==> src/rtl/av_recvpacket_if.sv <==
// ----------------------------------------------------------------------------
// av_recvpacket_if
// Avalon-MM slave bus bundle for the UDP receive-packet register block.
//   address   [3:0]   word address
//   write             write strobe
//   read              read strobe
//   writedata [31:0]  write data
//   readdata  [31:0]  registered read data (driven by the slave)
// Modports: master (CPU / bus side), slave (register block).
// ----------------------------------------------------------------------------
interface av_recvpacket_if;
  logic [3:0]  address;
  logic        write;
  logic        read;
  logic [31:0] writedata;
  logic [31:0] readdata;

  modport master (output address, output write, output read, output writedata,
                  input readdata);
  modport slave  (input address, input write, input read, input writedata,
                  output readdata);
endinterface

==> src/rtl/av_recvpacket.sv <==
// ----------------------------------------------------------------------------
// av_recvpacket
// Avalon-MM register block for the UDP receive path. Captures one received
// packet descriptor (source MAC/IP/port, destination port, length, checksum),
// holds it until the CPU acknowledges it, filters on local port, counts
// accepted and dropped packets and raises an interrupt.
//
// Parameters:
//   LOCAL_PORT_RST  reset value of the local-port filter register
//   COUNT_W         width of RX/drop counters (1..32), zero-extended on read
// Ports:
//   clk, reset_n    clock, asynchronous active-low reset
//   bus             Avalon-MM slave (address/write/read/writedata/readdata)
//   irq             registered interrupt: IRQ_EN & (PENDING | OVERFLOW)
//   rx_*            descriptor from the UDP RX engine, qualified by rx_valid
//   rx_busy         1 while a descriptor is pending
// Optional feature: define AVRX_TIMESTAMP_EN to add a free-running cycle
// counter whose value is latched on each capture and read at address 10.
// ----------------------------------------------------------------------------
module av_recvpacket #(
  parameter logic [15:0] LOCAL_PORT_RST = 16'hAAAA,
  parameter int          COUNT_W        = 32
) (
  input  logic              clk,
  input  logic              reset_n,
  av_recvpacket_if.slave    bus,
  output logic              irq,
  input  logic              rx_valid,
  input  logic              rx_crc_err,
  input  logic [47:0]       rx_src_mac,
  input  logic [31:0]       rx_src_ip,
  input  logic [15:0]       rx_src_port,
  input  logic [15:0]       rx_dst_port,
  input  logic [15:0]       rx_length,
  input  logic [15:0]       rx_checksum,
  output logic              rx_busy
);

  typedef enum logic {IDLE = 1'b0, PENDING = 1'b1} state_t;

  state_t state_q, state_d;

  logic [47:0] desc_mac;
  logic [31:0] desc_ip;
  logic [15:0] desc_sport, desc_dport, desc_len, desc_csum;

  logic [COUNT_W-1:0] rx_count, drop_count;
  logic        overflow, irq_en, filter_en;
  logic [15:0] local_port;

  logic        wr_ctrl, w1c_pend, w1c_ovf, wr_lport, wr_rxcnt, wr_dropcnt;
  logic        accept, capture, drop, ovf_set;
  logic [31:0] rd_mux, ts_rd;
  logic        unused_wd;

  function automatic logic [COUNT_W-1:0] sat_inc(input logic [COUNT_W-1:0] c);
    return (&c) ? c : c + COUNT_W'(1);
  endfunction

  assign wr_ctrl    = bus.write && (bus.address == 4'd0);
  assign w1c_pend   = wr_ctrl && bus.writedata[0];
  assign w1c_ovf    = wr_ctrl && bus.writedata[1];
  assign wr_lport   = bus.write && (bus.address == 4'd2);
  assign wr_rxcnt   = bus.write && (bus.address == 4'd8);
  assign wr_dropcnt = bus.write && (bus.address == 4'd9);
  assign unused_wd  = ^bus.writedata[31:16];

  assign accept = rx_valid && !rx_crc_err &&
                  (!filter_en || (rx_dst_port == local_port));

  // FSM: state register
  always_ff @(posedge clk or negedge reset_n) begin
    if (!reset_n) state_q <= IDLE;
    else          state_q <= state_d;
  end

  // FSM: next state. An ack only releases the descriptor in a cycle with no
  // incoming packet; an ack together with an accepted packet re-arms PENDING.
  always_comb begin
    state_d = state_q;
    case (state_q)
      IDLE:    if (accept)                 state_d = PENDING;
      PENDING: if (!rx_valid && w1c_pend)  state_d = IDLE;
      default: state_d = IDLE;
    endcase
  end

  // FSM: outputs and per-cycle events
  always_comb begin
    rx_busy = (state_q == PENDING);
    capture = accept && ((state_q == IDLE) || w1c_pend);
    drop    = rx_valid && !capture;
    ovf_set = (state_q == PENDING) && accept && !w1c_pend;
  end

  // Descriptor capture
  always_ff @(posedge clk or negedge reset_n) begin
    if (!reset_n) begin
      desc_mac   <= '0;
      desc_ip    <= '0;
      desc_sport <= '0;
      desc_dport <= '0;
      desc_len   <= '0;
      desc_csum  <= '0;
    end else if (capture) begin
      desc_mac   <= rx_src_mac;
      desc_ip    <= rx_src_ip;
      desc_sport <= rx_src_port;
      desc_dport <= rx_dst_port;
      desc_len   <= rx_length;
      desc_csum  <= rx_checksum;
    end
  end

  // Counters: a clear coinciding with an event leaves the counter at 1
  always_ff @(posedge clk or negedge reset_n) begin
    if (!reset_n) begin
      rx_count   <= '0;
      drop_count <= '0;
    end else begin
      if (wr_rxcnt)     rx_count <= capture ? COUNT_W'(1) : '0;
      else if (capture) rx_count <= sat_inc(rx_count);

      if (wr_dropcnt)   drop_count <= drop ? COUNT_W'(1) : '0;
      else if (drop)    drop_count <= sat_inc(drop_count);
    end
  end

  // Control registers; an overflow event wins over a same-cycle W1C
  always_ff @(posedge clk or negedge reset_n) begin
    if (!reset_n) begin
      overflow   <= 1'b0;
      irq_en     <= 1'b0;
      filter_en  <= 1'b0;
      local_port <= LOCAL_PORT_RST;
      irq        <= 1'b0;
    end else begin
      overflow <= (overflow && !w1c_ovf) || ovf_set;
      if (wr_ctrl) begin
        irq_en    <= bus.writedata[8];
        filter_en <= bus.writedata[9];
      end
      if (wr_lport) local_port <= bus.writedata[15:0];
      irq <= irq_en && ((state_q == PENDING) || overflow);
    end
  end

`ifdef AVRX_TIMESTAMP_EN
  logic [COUNT_W-1:0] ts_free, ts_q;

  always_ff @(posedge clk or negedge reset_n) begin
    if (!reset_n) begin
      ts_free <= '0;
      ts_q    <= '0;
    end else begin
      ts_free <= ts_free + COUNT_W'(1);
      if (capture) ts_q <= ts_free;
    end
  end

  assign ts_rd = 32'(ts_q);
`else
  assign ts_rd = '0;
`endif

  // Read mux
  always_comb begin
    rd_mux = '0;
    case (bus.address)
      4'd0:    rd_mux = {desc_len, 6'd0, filter_en, irq_en, 6'd0, overflow,
                         (state_q == PENDING)};
      4'd1:    rd_mux = {16'd0, desc_csum};
      4'd2:    rd_mux = {16'd0, local_port};
      4'd3:    rd_mux = {16'd0, desc_sport};
      4'd4:    rd_mux = desc_ip;
      4'd5:    rd_mux = desc_mac[31:0];
      4'd6:    rd_mux = {16'd0, desc_mac[47:32]};
      4'd7:    rd_mux = {16'd0, desc_dport};
      4'd8:    rd_mux = 32'(rx_count);
      4'd9:    rd_mux = 32'(drop_count);
      4'd10:   rd_mux = ts_rd;
      default: rd_mux = '0;
    endcase
  end

  // Registered read data, held while read is low
  always_ff @(posedge clk or negedge reset_n) begin
    if (!reset_n)      bus.readdata <= '0;
    else if (bus.read) bus.readdata <= rd_mux;
  end

endmodule

==> src/flat_wrapper.sv <==
// flat-port wrapper written by rule: the top's interface ports become plain ports
module av_recvpacket_flat 
#(
  parameter logic [15:0] LOCAL_PORT_RST = 16'hAAAA,
  parameter int          COUNT_W        = 32
)
  (clk, reset_n, irq, rx_valid, rx_crc_err, rx_src_mac, rx_src_ip, rx_src_port, rx_dst_port, rx_length, rx_checksum, rx_busy, bus_address, bus_write, bus_read, bus_writedata, bus_readdata);
  av_recvpacket_if bus_i ();
  input  logic clk;
  input  logic reset_n;
  output logic irq;
  input  logic rx_valid;
  input  logic rx_crc_err;
  input  logic [47:0] rx_src_mac;
  input  logic [31:0] rx_src_ip;
  input  logic [15:0] rx_src_port;
  input  logic [15:0] rx_dst_port;
  input  logic [15:0] rx_length;
  input  logic [15:0] rx_checksum;
  output logic rx_busy;
  input wire logic [$bits(bus_i.address)-1:0] bus_address;
  input wire logic [$bits(bus_i.write)-1:0] bus_write;
  input wire logic [$bits(bus_i.read)-1:0] bus_read;
  input wire logic [$bits(bus_i.writedata)-1:0] bus_writedata;
  output wire logic [$bits(bus_i.readdata)-1:0] bus_readdata;
  assign bus_i.address = bus_address;
  assign bus_i.write = bus_write;
  assign bus_i.read = bus_read;
  assign bus_i.writedata = bus_writedata;
  assign bus_readdata = bus_i.readdata;
  av_recvpacket #(.LOCAL_PORT_RST(LOCAL_PORT_RST), .COUNT_W(COUNT_W)) u_core (.clk(clk), .reset_n(reset_n), .bus(bus_i), .irq(irq), .rx_valid(rx_valid), .rx_crc_err(rx_crc_err), .rx_src_mac(rx_src_mac), .rx_src_ip(rx_src_ip), .rx_src_port(rx_src_port), .rx_dst_port(rx_dst_port), .rx_length(rx_length), .rx_checksum(rx_checksum), .rx_busy(rx_busy));
endmodule
==> config.mk <==
export PLATFORM = asap7
export DESIGN_NAME = av_recvpacket_flat
export DESIGN_NICKNAME = d
export VERILOG_FILES = /design/src/rtl/av_recvpacket_if.sv /design/src/rtl/av_recvpacket.sv /design/src/flat_wrapper.sv
export SDC_FILE = /design/constraint.sdc
export NUM_CORES = 1
export LEC_CHECK = 0
export BUFFER_PORTS_ARGS = -buffer_cell BUFx2_ASAP7_75t_R
export CORE_MARGIN = 2
export CORE_UTILIZATION = 59
export CORNER = WC
export CTS_BUF_LIST = BUFx4_ASAP7_75t_R
export CTS_CLUSTER_SIZE = 40
export DETAILED_ROUTE_END_ITERATION = 6
export PLACE_DENSITY = 0.83
export SLEW_MARGIN = 20
export SYNTH_ARGS = -nofsm -noshare
export SYNTH_HDL_FRONTEND = slang
export SYNTH_SLANG_ARGS = --single-unit
==> constraint.sdc <==
# times in ps, capacitances in fF
create_clock -name clk -period 720 [get_ports clk]
set_input_delay 108 -clock clk [delete_from_list [all_inputs] [get_ports clk]]
set_output_delay 108 -clock clk [all_outputs]
set_load 0.5 [all_outputs]
==> key figures, run 1 <==
Floorplan
  – Initial Utilization: 59.9%
  – Die height: 22.0 um
  – Overall die area: 484 um2
  – I/O Pins: 220
  – Chip Width: 22.0 um
  – Core area: 319 um2
  – # rows: 66

Global route
  – GRT Util Overall: 12.4%
  – Largest net degree at the start of global routing: 77
  – Vias in the first global route: 13684
  – Overflow after GRT: 0
  – First-pass GRT wire length: 7700 um

Layout
  – Area grow syn2layout: 24.3%
  – FF+latch area: 98.9 um2
  – Fraction of layout cells with a size suffix above 1: 35.6%
  – ANT cells: 0
  – Fillers: 1476
  – Area of the multi-input gates: 82.0 um2
  – Final net count: 2028

Timing
  – Worst Setup Slack, final: 33.6 ps
  – Tmin final: 686 ps
  – Final hold violations: 0
  – Fin. max-slew vios: 0
  – RSZ-0062 raised after global routing: false
  – Relative slew margins: 26.5%
  – Final setup viols: 0
  – Skew final: 15.4 ps
  – Final period utilization: 95.3%
  – Setup_tns: 0 ps
  – Slew of the pin with the lowest slew margin: 235 ps
  – Fmax: 1460 MHz

Worst setup path
  – Type of the worst setup path: reg2reg
  – CP Capture Type: flop
  – Worst EP required: 829 ps
  – R2r startpoint: u_core.local_port[12]
  – CP max FO: 12
  – R2R depth: 7
  – Flop-to-flop setup slack: 34 ps
  – Stages on the worst setup path: 7
  – Critical path startpoint category: flop
  – Critical Path Start: u_core.local_port[12]
  – CP Buf/Inv Count: 0
  – Worst Setup EP: u_core.drop_count[23]
  – CP cell instances: XOR2x2, AND4x1, AND5x1, AO21x1, AOI211x1, NAND2x1, AND3x1
  – Crit path DAT: 795 ps
  – CP peak stage delay: 141 ps
  – R2r endpoint: u_core.drop_count[23]
  – Crit-path slowest cell: AOI211x1
  – Family with the most delay on the worst path: compound AO/OA/AOI/OAI gates

Route
  – Initial drt markers: 485
  – Routed wire length: 5180 um
  – Antenna viol nets, final: 0
  – Vias/cell: 7.72
  – Vias: 15439
  – Routed len/inst: 2.59 um
  – # DRC: 0
  – Pre-antenna DRT Iters: 4

Placement
  – Post-place setup slack: 36.4 ps
  – Buffers added on ports: 203
  – Hpwl dp: 3740 um
  – Gp weighted congestion: 0.627

Min path
  – WHS Path Cells: 3
  – Min-Delay Path Class: in2reg

Synthesis
  – Post-synth top area cell: DFFASRHQNx1
  – Yosys reg bits: 261
  – Synth top area cells: DFFASRHQNx1 52%, AO21x1 8.5%, NOR2x1 8.1%
  – Syn Std Cell Area: 191 um2
  – Synthesized instance count: 1217
  – Area fraction of the dominant cell type after synthesis: 51.7%
  – Synth async-reset ratio: 100%
  – Sequential share of the synthesized area: 51.7%
  – Ys Warns: 1
  – Main flop type after synthesis: DFFASRHQNx1
  – Syn avg cell area: 0.157 um2
  – Most common cell in the netlist: DFFASRHQNx1
  – Synth cell types: 34
  – Commonest cells post-synth: 261 x DFFASRHQNx1, 185 x AO21x1, 178 x NOR2x1, 82 x BUFx2, 81 x INVx1

Clock network
  – Max Buffers Root-to-Sink: 3
  – # Post-CTS Setup Buffers: 0
  – Worst-Skew Late Latency: 146 ps
  – CTS clk-pin slew, worst paths: 26 ps
  – TritonCTS buffer count: 47
  – Clock tree from TritonCTS: built
  – H-tree Lvls: 2
  – Root Driver: BUFx4
  – CTS sink count: 261

Power
  – Overall power: 1110 uW
  – Peak supply drop: 1.84 mV
  – PD cells: 4660 nW/um2
  – Cell leakage power: 2.20 uW

Status
  – Status: finished clean

Flow run
  – Total of max-cap violations: 0
[worst register-to-register path: cells and delay by family (launching register included)]
kind	cells	stage delay, ps
xor gates and xnor gates	1	65
and+or+nand+nor	4	226
AOI/OAI and AO/OA	2	239
DFF	1	120
[logic make-up (layout without fill, tap and decap cells)]
family / after synthesis / in the layout / synth area share, %
other cells: 1 / 261 / 0.0229
compound gates: 382 / 382 / 22.8
simple gates: 379 / 379 / 18.2
xor+xnor: 22 / 22 / 1.85
flops: 261 / 261 / 51.7
buf+inv: 172 / 562 / 5.45
[flip-flops by register name (all words and copies together), names as in the netlist]
name                 flops
u_core.desc_sport       16
u_core.local_port       16
u_core.desc_dport       16
u_core.rx_count         32
u_core.irq               1
u_core.desc_ip          32
u_core.desc_mac         48
u_core.desc_csum        16
u_core.filter_en         1
u_core.rx_busy           1
u_core.bus.readdata     32
u_core.desc_len         16
u_core.irq_en            1
u_core.drop_count       32
u_core.overflow          1
[worst min path at each step]
| stage | end | slack (ps) | startpoint |
|---|---|---|---|
| after global placement | u_core.bus.readdata[24] | 84 | u_core.bus.readdata[24] |
| after global routing | u_core.overflow | 1 | rx_crc_err |
| final | u_core.overflow | 9 | rx_crc_err |
| after CTS | u_core.desc_mac[2] | 0.2 | rx_src_mac[2] |
| after detailed placement | u_core.bus.readdata[30] | 84 | u_core.bus.readdata[30] |
| after floorplan | u_core.local_port[11] | 65 | reset_n |
[layout make-up]
type                            instances  share of cell area (%)
Sequential cell                       261                    41.6
Timing Repair Buffer                  407                    13.0
Inverter                               81                    1.50
Tap cell                              132                    1.62
Multi-Input combinational cell        783                    34.5
Tie cell                              261                    4.80
Clock buffer                           66                    2.83
Clock inverter                          8                   0.233
[layout by cell type, fill, tap and decap left out, drive strengths merged]
| cell type | n |
|---|---|
| AND4 | 16 |
| AOI221 | 1 |
| BUF | 473 |
| OA211 | 24 |
| OR3 | 31 |
| INV | 89 |
| NAND2 | 20 |
| AND5 | 11 |
| AO21 | 185 |
| NOR2 | 178 |
| DFFASRHQN | 261 |
| OR5 | 12 |
| AND3 | 46 |
| OA21 | 10 |
| OR4 | 26 |
| OR2 | 26 |
| OA22 | 51 |
| AO32 | 1 |
| OA31 | 3 |
| TIEHI | 261 |
| AND2 | 9 |
| OA222 | 36 |
| AO31 | 2 |
| XOR2 | 19 |
| XNOR2 | 3 |
| AOI21 | 38 |
| AOI211 | 7 |
| OAI21 | 23 |
| AOI22 | 1 |
| NOR3 | 4 |
[metrics by stage]
step | hold slack, ps | instances | instance area [um2] | util [%]
finish | 9.11 | 1999 | 238 | 74.5
floorplan | 65.2 | 1477 | 203 | -
CTS | 0.157 | 1992 | 237 | 74.2
detailed placement | 83.9 | 1761 | 218 | 68.4
global placement | 84.0 | 1759 | 218 | 68.3
global route | 0.979 | 1999 | 238 | 74.5
[power by group]
part	leakage, uW	internal (uW)	total (uW)	switching, uW
Combinational	1.41	171	289	117
Sequential	0.673	471	569	96.5
Clock	0.117	130	251	121
[metal layers]
metal	part of all wire [%]	vias up	wire [um]	GRT usage (%)
M3	48	1642	2490	24.9
M6	0.15	2	8	0.0255
M4	16	262	842	3.87
M2	30	8221	1550	28.2
M1	-	5304	-	-
M5	5.4	8	280	4.04
M7	0.077	-	4	0.0932
[what timing repair did]
action | in CTS | in global routing
gates resized for setup | 0 | 0
hold buffers | 157 | 5
endpoints found under the hold margin | 220 | 5
Power figures use the tool's default switching activity.
==> inputs of run 2 (changes only) <==
--- a/config.mk
+++ b/config.mk
@@ -7,12 +7,12 @@
 export LEC_CHECK = 0
 export BUFFER_PORTS_ARGS = -buffer_cell BUFx2_ASAP7_75t_R
 export CORE_MARGIN = 2
-export CORE_UTILIZATION = 59
+export CORE_UTILIZATION = 60
 export CORNER = WC
 export CTS_BUF_LIST = BUFx4_ASAP7_75t_R
 export CTS_CLUSTER_SIZE = 40
 export DETAILED_ROUTE_END_ITERATION = 6
-export PLACE_DENSITY = 0.83
+export PLACE_DENSITY = 0.84
 export SLEW_MARGIN = 20
 export SYNTH_ARGS = -nofsm -noshare
 export SYNTH_HDL_FRONTEND = slang
==> constraint.sdc (replaced) <==
# times in ps, capacitances in fF
create_clock -name clk -period 830 [get_ports clk]
set_input_delay 124.5 -clock clk [delete_from_list [all_inputs] [get_ports clk]]
set_output_delay 124.5 -clock clk [all_outputs]
set_load 0.5 [all_outputs]
==> run 2 against run 1 <==
  * Maximum frequency is 3.6% lower
  * Clock power decreased by 16%
  * Sequential share of layout area is 2.4 points higher
  * Core utilization fell by 2.3 points
  * Final cell count fell by 8.8%
  * Worst hold slack lost 1.6 ps
  * Clock skew down 3.1 ps
==> key figures, run 2 (synthesis gave the netlist of run 1 again) <==
Status
  – Status: finished clean (unchanged)

Power
  – Switching Share: 29.8% (was 30.1%)
  – PD cells: 4180 nW/um2 (was 4660 nW/um2)
  – P_sw: 280 uW (was 334 uW)
  – Cell leakage power: 2.03 uW (was 2.20 uW)
  – Peak supply drop: 1.27 mV (was 1.84 mV)
  – Fraction of power consumed by sequential logic: 52.5% (was 51.3%)
  – Clock group share of total power: 22.5% (was 22.6%)
  – Comb power frac: 24.9% (was 26.1%)
  – Overall power: 941 uW (was 1110 uW)
  – Internal: 659 uW (was 773 uW)

Placement
  – Hpwl dp: 3690 um (was 3740 um)
  – Gp weighted congestion: 0.626 (was 0.627)
  – Buffers added on ports: 203 (unchanged)
  – Placed insts: 1752 (was 1761)

Timing
  – Fin. max-slew vios: 0 (unchanged)
  – Tmin final: 712 ps (was 686 ps)
  – Final setup viols: 0 (unchanged)
  – Final hold violations: 0 (unchanged)
  – Hold WS: 7.55 ps (was 9.11 ps)
  – Setup_tns: 0 ps (unchanged)
  – Relative slew margins: 22.7% (was 26.5%)
  – Final period utilization: 85.8% (was 95.3%)
  – Slew of the pin with the lowest slew margin: 247 ps (was 235 ps)
  – RSZ-0062 raised after global routing: false (unchanged)
  – Skew final: 12.3 ps (was 15.4 ps)
  – Fmax: 1400 MHz (was 1460 MHz)

Layout
  – Area grow syn2layout: 17.5% (was 24.3%)
  – Reg with most FFs: u_core.desc_mac (unchanged)
  – Fillers: 1558 (was 1476)
  – Most frequent cells in the layout: 261 x DFFASRHQNx1, 261 x TIEHIx1, 218 x BUFx2 (was 386 x BUFx2, 261 x DFFASRHQNx1, 261 x TIEHIx1)
  – Number of flip-flops in the largest register: 48 (unchanged)
  – Final net count: 1856 (was 2028)
  – Fraction of layout cells with a size suffix above 1: 29.0% (was 35.6%)
  – ANT cells: 0 (unchanged)
  – FF+latch area: 98.9 um2 (unchanged)
  – Area of the multi-input gates: 82.0 um2 (unchanged)
  – Finished Layout Cells: 1823 (was 1999)

Global route
  – Largest net degree at the start of global routing: 97 (was 77)
  – Vias in the first global route: 12768 (was 13684)
  – M3 capacity usage during global routing: 22.6% (was 24.9%)
  – Busiest grt layer: M2 (unchanged)
  – First-pass GRT wire length: 7360 um (was 7700 um)
  – M2 Use GR: 27.2% (was 28.2%)
  – GRT Util Overall: 12.0% (was 12.4%)
  – M4 Usage GRT: 5.01% (was 3.87%)
  – Overflow after GRT: 0 (unchanged)

Worst setup path
  – Worst EP required: 937 ps (was 829 ps)
  – CP max FO: 24 (was 12)
  – Type of the worst setup path: reg2reg (unchanged)
  – CP Capture Type: flop (unchanged)
  – Crit path DAT: 819 ps (was 795 ps)
  – Critical path startpoint category: flop (unchanged)

Clock network
  – CTS sink count: 261 (unchanged)
  – TritonCTS buffer count: 46 (was 47)
  – H-tree Lvls: 2 (unchanged)
  – Hold_buf cts: 0 (was 157)
  – # Post-CTS Setup Buffers: 0 (unchanged)
  – CTS clk-pin slew, worst paths: 26 ps (about the same)
  – Post_cts resized: 0 (unchanged)
  – Max Buffers Root-to-Sink: 3 (unchanged)
  – Root Driver: BUFx4 (unchanged)
  – Clock tree from TritonCTS: built (unchanged)
  – Worst-Skew Late Latency: 142 ps (was 146 ps)

Floorplan
  – Core area: 312 um2 (was 319 um2)
  – # rows: 65 (was 66)
  – I/O Pins: 220 (unchanged)
  – Die height: 21.9 um (was 22.0 um)
  – Initial Utilization: 61.4% (was 59.9%)
  – Overall die area: 478 um2 (was 484 um2)
  – Chip Width: 21.9 um (was 22.0 um)

Route
  – # DRC: 0 (unchanged)
  – Pre-antenna DRT Iters: 4 (unchanged)
  – Vias: 14257 (was 15439)
  – Routed wire length: 4900 um (was 5180 um)
  – Vias/cell: 7.82 (was 7.72)
  – Initial drt markers: 544 (was 485)
  – Antenna viol nets, final: 0 (unchanged)
  – Routed len/inst: 2.69 um (was 2.59 um)

Flow run
  – Total of max-cap violations: 0 (unchanged)

Min path
  – Min-Delay Path Class: in2async (was in2reg)
==> run 2: power groups by stage <==
stage / Clock (uW) / Combinational (uW) / Sequential [uW]
global route: 224 / 246 / 499
global placement: 0 / 226 / 496
finish: 212 / 235 / 494
CTS: 212 / 233 / 492
floorplan: 0 / 196 / 478
detailed placement: 0 / 232 / 497
==> run 2: worst paths after layout <==
path,startpoint,endpoint,slack (ps),cells after the start
worst max-delay path,u_core.rx_count[0],u_core.rx_count[12],118,7
worst min-delay path,reset_n,u_core.local_port[4],8,1
worst max register to register,u_core.rx_count[0],u_core.rx_count[12],118,7
worst min register to register,u_core.bus.readdata[29],u_core.bus.readdata[29],85,1
max in group asynchronous,reset_n,u_core.desc_ip[19],584,2
min in group clk,rx_src_mac[6],u_core.desc_mac[6],11,2
==> run 2: stage by stage <==
| stage | setup slack (ps) | instance area [um2] | utilization, % |
|---|---|---|---|
| after floorplan | 205 | 203 | - |
| after global placement | 128 | 218 | 69.8 |
| after detailed placement | 123 | 218 | 69.9 |
| after CTS | 131 | 225 | 72.2 |
| after global routing | 107 | 225 | 72.2 |
| final | 118 | 225 | 72.2 |
==> run 2: worst max-delay path, stage by stage, from the launching register on <==
cell	delay, ps
DFFASRHQNx1	134
OR5x1	102
OR3x1	80
OR5x1	106
OA21x2	60
NAND2x2	84
OR2x2	69
AND3x1	37
==> run 2: layer usage <==
metal | share of wire, % | vias to the layer above | wire (um)
M1 | - | 4959 | -
M2 | 31 | 7715 | 1500
M3 | 46 | 1341 | 2240
M4 | 17 | 238 | 834
M5 | 6.6 | 4 | 326
M6 | 0 | 0 | 0
M7 | 0 | - | 0
==> run 2: layout make-up <==
class                           instances  area share [%]
Timing Repair Buffer                  236            8.11
Clock inverter                          6           0.169
Sequential cell                       261            44.0
Tap cell                              130            1.69
Clock buffer                           65            2.95
Inverter                               81            1.58
Multi-Input combinational cell        783            36.4
Tie cell                              261            5.07
==> inputs of run 3 (changes only) <==
--- a/config.mk
+++ b/config.mk
@@ -5,6 +5,7 @@
 export SDC_FILE = /design/constraint.sdc
 export NUM_CORES = 1
 export LEC_CHECK = 0
+export ABC_AREA = 1
 export BUFFER_PORTS_ARGS = -buffer_cell BUFx2_ASAP7_75t_R
 export CORE_MARGIN = 2
 export CORE_UTILIZATION = 60
@@ -13,7 +14,7 @@
 export CTS_CLUSTER_SIZE = 40
 export DETAILED_ROUTE_END_ITERATION = 6
 export PLACE_DENSITY = 0.84
-export SLEW_MARGIN = 20
+export SLEW_MARGIN = 40
 export SYNTH_ARGS = -nofsm -noshare
 export SYNTH_HDL_FRONTEND = slang
 export SYNTH_SLANG_ARGS = --single-unit
==> run 3 against run 2 <==
  * Largest power group unchanged
  * Final cell count increased by 29%
  * Global-route usage is 0.14 points higher
  * Area after synthesis rose by 16%
  * First-iteration DRC count shrank 14%
  * Count of clock-buffer cells in the layout is 4 higher
  * Sequential share of layout area is 7.3 points lower
  * Largest cell class is now multi-input gates
  * Wire length increased by 17%
  * Sequential cell count unchanged
  * Clock power rose by 6%
  * Worst hold slack gained 6.3 ps
==> key figures, run 3 <==
Floorplan
  – Overall die area: 539 um2 (was 478 um2)
  – Core area: 361 um2 (was 312 um2)
  – Initial Utilization: 61.3% (was 61.4%)
  – Die height: 23.2 um (was 21.9 um)
  – # rows: 70 (was 65)
  – Chip Width: 23.2 um (was 21.9 um)
  – I/O Pins: 220 (unchanged)

Worst setup path
  – R2r startpoint: u_core.drop_count[0] (was u_core.rx_count[0])
  – CP cell instances: NOR2x2, NAND2x2, NOR2x2, NAND3x2, NOR3x2, NAND3x2, INVx3, OAI21x1, BUFx3, NAND2x1, NAND2x1 (was OR5x1, OR3x1, OR5x1, OA21x2, NAND2x2, OR2x2, AND3x1)
  – Critical path startpoint category: flop (unchanged)
  – R2R depth: 11 (was 7)
  – Crit path DAT: 810 ps (was 819 ps)
  – Family with the most delay on the worst path: simple AND/OR/NAND/NOR gates (unchanged)
  – CP Buf/Inv Count: 2 (was 0)
  – Crit-path slowest cell: DFFASRHQNx1 (unchanged)
  – Stages on the worst setup path: 11 (was 7)
  – CP max FO: 23 (was 24)
  – CP Capture Type: flop (unchanged)
  – CP peak stage delay: 112 ps (was 134 ps)
  – Type of the worst setup path: reg2reg (unchanged)
  – Flop-to-flop setup slack: 132 ps (was 118 ps)
  – R2r endpoint: u_core.drop_count[6] (was u_core.rx_count[12])
  – Worst EP required: 942 ps (was 937 ps)

Flow run
  – Total of max-cap violations: 0 (unchanged)

Timing
  – Relative slew margins: 42.7% (was 22.7%)
  – Setup_tns: 0 ps (unchanged)
  – Fin. max-slew vios: 0 (unchanged)
  – RSZ-0062 raised after global routing: false (unchanged)
  – Skew final: 15.9 ps (was 12.3 ps)
  – Tmin final: 698 ps (was 712 ps)
  – Final period utilization: 84.1% (was 85.8%)
  – Fmax: 1430 MHz (was 1400 MHz)
  – Final hold violations: 0 (unchanged)
  – Worst Setup Slack, final: 132 ps (was 118 ps)
  – Slew of the pin with the lowest slew margin: 183 ps (was 247 ps)
  – Final setup viols: 0 (unchanged)

Global route
  – First-pass GRT wire length: 8290 um (was 7360 um)
  – Vias in the first global route: 14787 (was 12768)
  – Overflow after GRT: 0 (unchanged)
  – GRT Util Overall: 12.2% (was 12.0%)
  – Largest net degree at the start of global routing: 66 (was 97)

Clock network
  – CTS clk-pin slew, worst paths: 29 ps (was 26 ps)
  – TritonCTS buffer count: 47 (was 46)
  – CTS sink count: 261 (unchanged)
  – Worst-Skew Late Latency: 152 ps (was 142 ps)
  – Max Buffers Root-to-Sink: 3 (unchanged)
  – Clock tree from TritonCTS: built (unchanged)
  – H-tree Lvls: 2 (unchanged)
  – Root Driver: BUFx4 (unchanged)

Synthesis
  – Synth async-reset ratio: 100% (unchanged)
  – Synth top area cells: DFFASRHQNx1 45%, NOR2x1 9.1%, AO21x1 6.6% (was DFFASRHQNx1 52%, AO21x1 8.5%, NOR2x1 8.1%)
  – Area fraction of the dominant cell type after synthesis: 44.6% (was 51.7%)
  – Main flop type after synthesis: DFFASRHQNx1 (unchanged)
  – Post-synth top area cell: DFFASRHQNx1 (unchanged)
  – Synthesized instance count: 1552 (was 1217)
  – Synth cell types: 35 (was 34)
  – Commonest cells post-synth: 261 x DFFASRHQNx1, 230 x NOR2x1, 168 x AO21x1, 165 x NAND2x1, 149 x INVx1 (was 261 x DFFASRHQNx1, 185 x AO21x1, 178 x NOR2x1, 82 x BUFx2, 81 x INVx1)
  – Yosys reg bits: 261 (unchanged)
  – Most common cell in the netlist: DFFASRHQNx1 (unchanged)
  – Ys Warns: 1 (unchanged)
  – Syn Std Cell Area: 222 um2 (was 191 um2)
  – Sequential share of the synthesized area: 44.6% (was 51.7%)
  – Syn avg cell area: 0.143 um2 (was 0.157 um2)

Layout
  – Final instance area: 270 um2 (was 225 um2)
  – Area grow syn2layout: 21.7% (was 17.5%)
  – Number of flip-flops in the largest register: 48 (unchanged)
  – Fraction of layout cells with a size suffix above 1: 31.9% (was 29.0%)
  – Reg with most FFs: u_core.desc_mac (unchanged)
  – Final net count: 2371 (was 1856)
  – Most common cell after layout, fill and taps aside: BUFx2
  – ANT cells: 0 (unchanged)
  – Finished Layout Cells: 2353 (was 1823)
  – Most frequent cells in the layout: 374 x BUFx2, 261 x DFFASRHQNx1, 261 x TIEHIx1 (was 261 x DFFASRHQNx1, 261 x TIEHIx1, 218 x BUFx2)
  – Fillers: 1661 (was 1558)

Placement
  – Placed insts: 2121 (was 1752)
  – Gp weighted congestion: 0.586 (was 0.626)
  – Buffers added on ports: 203 (unchanged)
  – Hpwl dp: 4220 um (was 3690 um)
  – Placed cell area: 251 um2 (was 218 um2)
  – Post-place setup slack: 153 ps (was 123 ps)

Power
  – Cell leakage power: 2.52 uW (was 2.03 uW)
  – PD cells: 4220 nW/um2 (was 4180 nW/um2)
  – Clock group share of total power: 19.7% (was 22.5%)
  – Peak supply drop: 1.52 mV (was 1.27 mV)
  – Comb power frac: 32.0% (was 24.9%)
  – Fraction of power consumed by sequential logic: 48.2% (was 52.5%)
  – Internal: 760 uW (was 659 uW)
  – Switching Share: 33.0% (was 29.8%)
  – P_sw: 376 uW (was 280 uW)

Route
  – Vias: 17088 (was 14257)
  – Pre-antenna DRT Iters: 6 (was 4)
  – Routed len/inst: 2.44 um (was 2.69 um)
  – Antenna viol nets, final: 0 (unchanged)
  – # DRC: 0 (unchanged)
  – Vias/cell: 7.26 (was 7.82)
  – Routed wire length: 5750 um (was 4900 um)
  – Initial drt markers: 468 (was 544)

Status
  – Status: finished clean (unchanged)

Min path
  – Min-Delay Path Class: in2reg (was in2async)
  – WHS Path Cells: 2
  – HP Start: rx_dst_port[15]
  – Hold path endpoint: u_core.desc_dport[15]
==> run 3: final cells by class <==
type / instances / area (um2) / area share (%)
multi-input cells: 1058 / 110 / 40.7
repair buffers: 406 / 31.3 / 11.6
clock buffers: 69 / 7.04 / 2.61
well taps: 140 / 4.08 / 1.51
clock inverters: 8 / 0.481 / 0.178
tie cells: 261 / 11.4 / 4.23
flip-flops and latches: 261 / 98.9 / 36.7
inverters: 150 / 6.62 / 2.45
==> run 3: power by group through the flow <==
stage	Clock, uW	Combinational (uW)	Sequential [uW]
detailed placement	0	348	553
global route	236	381	555
finish	225	365	549
floorplan	0	296	533
global placement	0	340	550
CTS	224	351	548
==> run 3: kinds of logic after synthesis <==
kind of cell    share of synthesized area, %
simple gates                            25.2
compound gates                          21.0
other cells                           0.0197
flops                                   44.6
buf+inv                                 5.76
xor+xnor                                3.40
==> run 3: metrics by stage <==
stage	utilization, %	hold WS, ps	total power [uW]
floorplan	-	79.1	829
global placement	68.9	81.2	890
detailed placement	69.4	83.3	901
CTS	71.9	0.105	1120
global route	74.7	0.223	1170
finish	74.7	13.9	1140
==> run 3: what timing repair did <==
action                    in CTS  in global routing
gates resized for setup        0                  0
hold endpoints to repair      32                149
hold buffers                  19                133
setup buffers                  0                  0
==> run 3: per-layer routing <==
| metal | part of all wire, % | GRT usage (%) | wire [um] | up-vias |
|---|---|---|---|---|
| M1 | - | - | - | 6155 |
| M3 | 50 | 25.2 | 2870 | 1523 |
| M7 | 0 | 0 | 0 | - |
| M2 | 29 | 25.7 | 1690 | 9247 |
| M4 | 16 | 5.06 | 940 | 163 |
| M5 | 4.3 | 3.52 | 249 | 0 |
| M6 | 0 | 0 | 0 | 0 |
==> run 3: worst max path at each step <==
stage                         startpoint                    end  slack (ps)
CTS                 u_core.drop_count[3]  u_core.drop_count[29]         147
finish              u_core.drop_count[0]   u_core.drop_count[6]         132
global route        u_core.drop_count[3]   u_core.drop_count[6]         113
detailed placement        bus_address[0]     u_core.desc_mac[9]         153
floorplan           u_core.drop_count[3]   u_core.drop_count[1]         243
global placement          bus_address[0]     u_core.desc_mac[9]         161
==> run 3: worst reg2reg max path, stage delays in order, from the launching register on <==
cell	delay, ps
DFFASRHQNx1	112
NOR2x2	41
NAND2x2	43
NOR2x2	46
NAND3x2	73
NOR3x2	72
NAND3x2	48
INVx3	42
OAI21x1	28
BUFx3	81
NAND2x1	44
NAND2x1	28
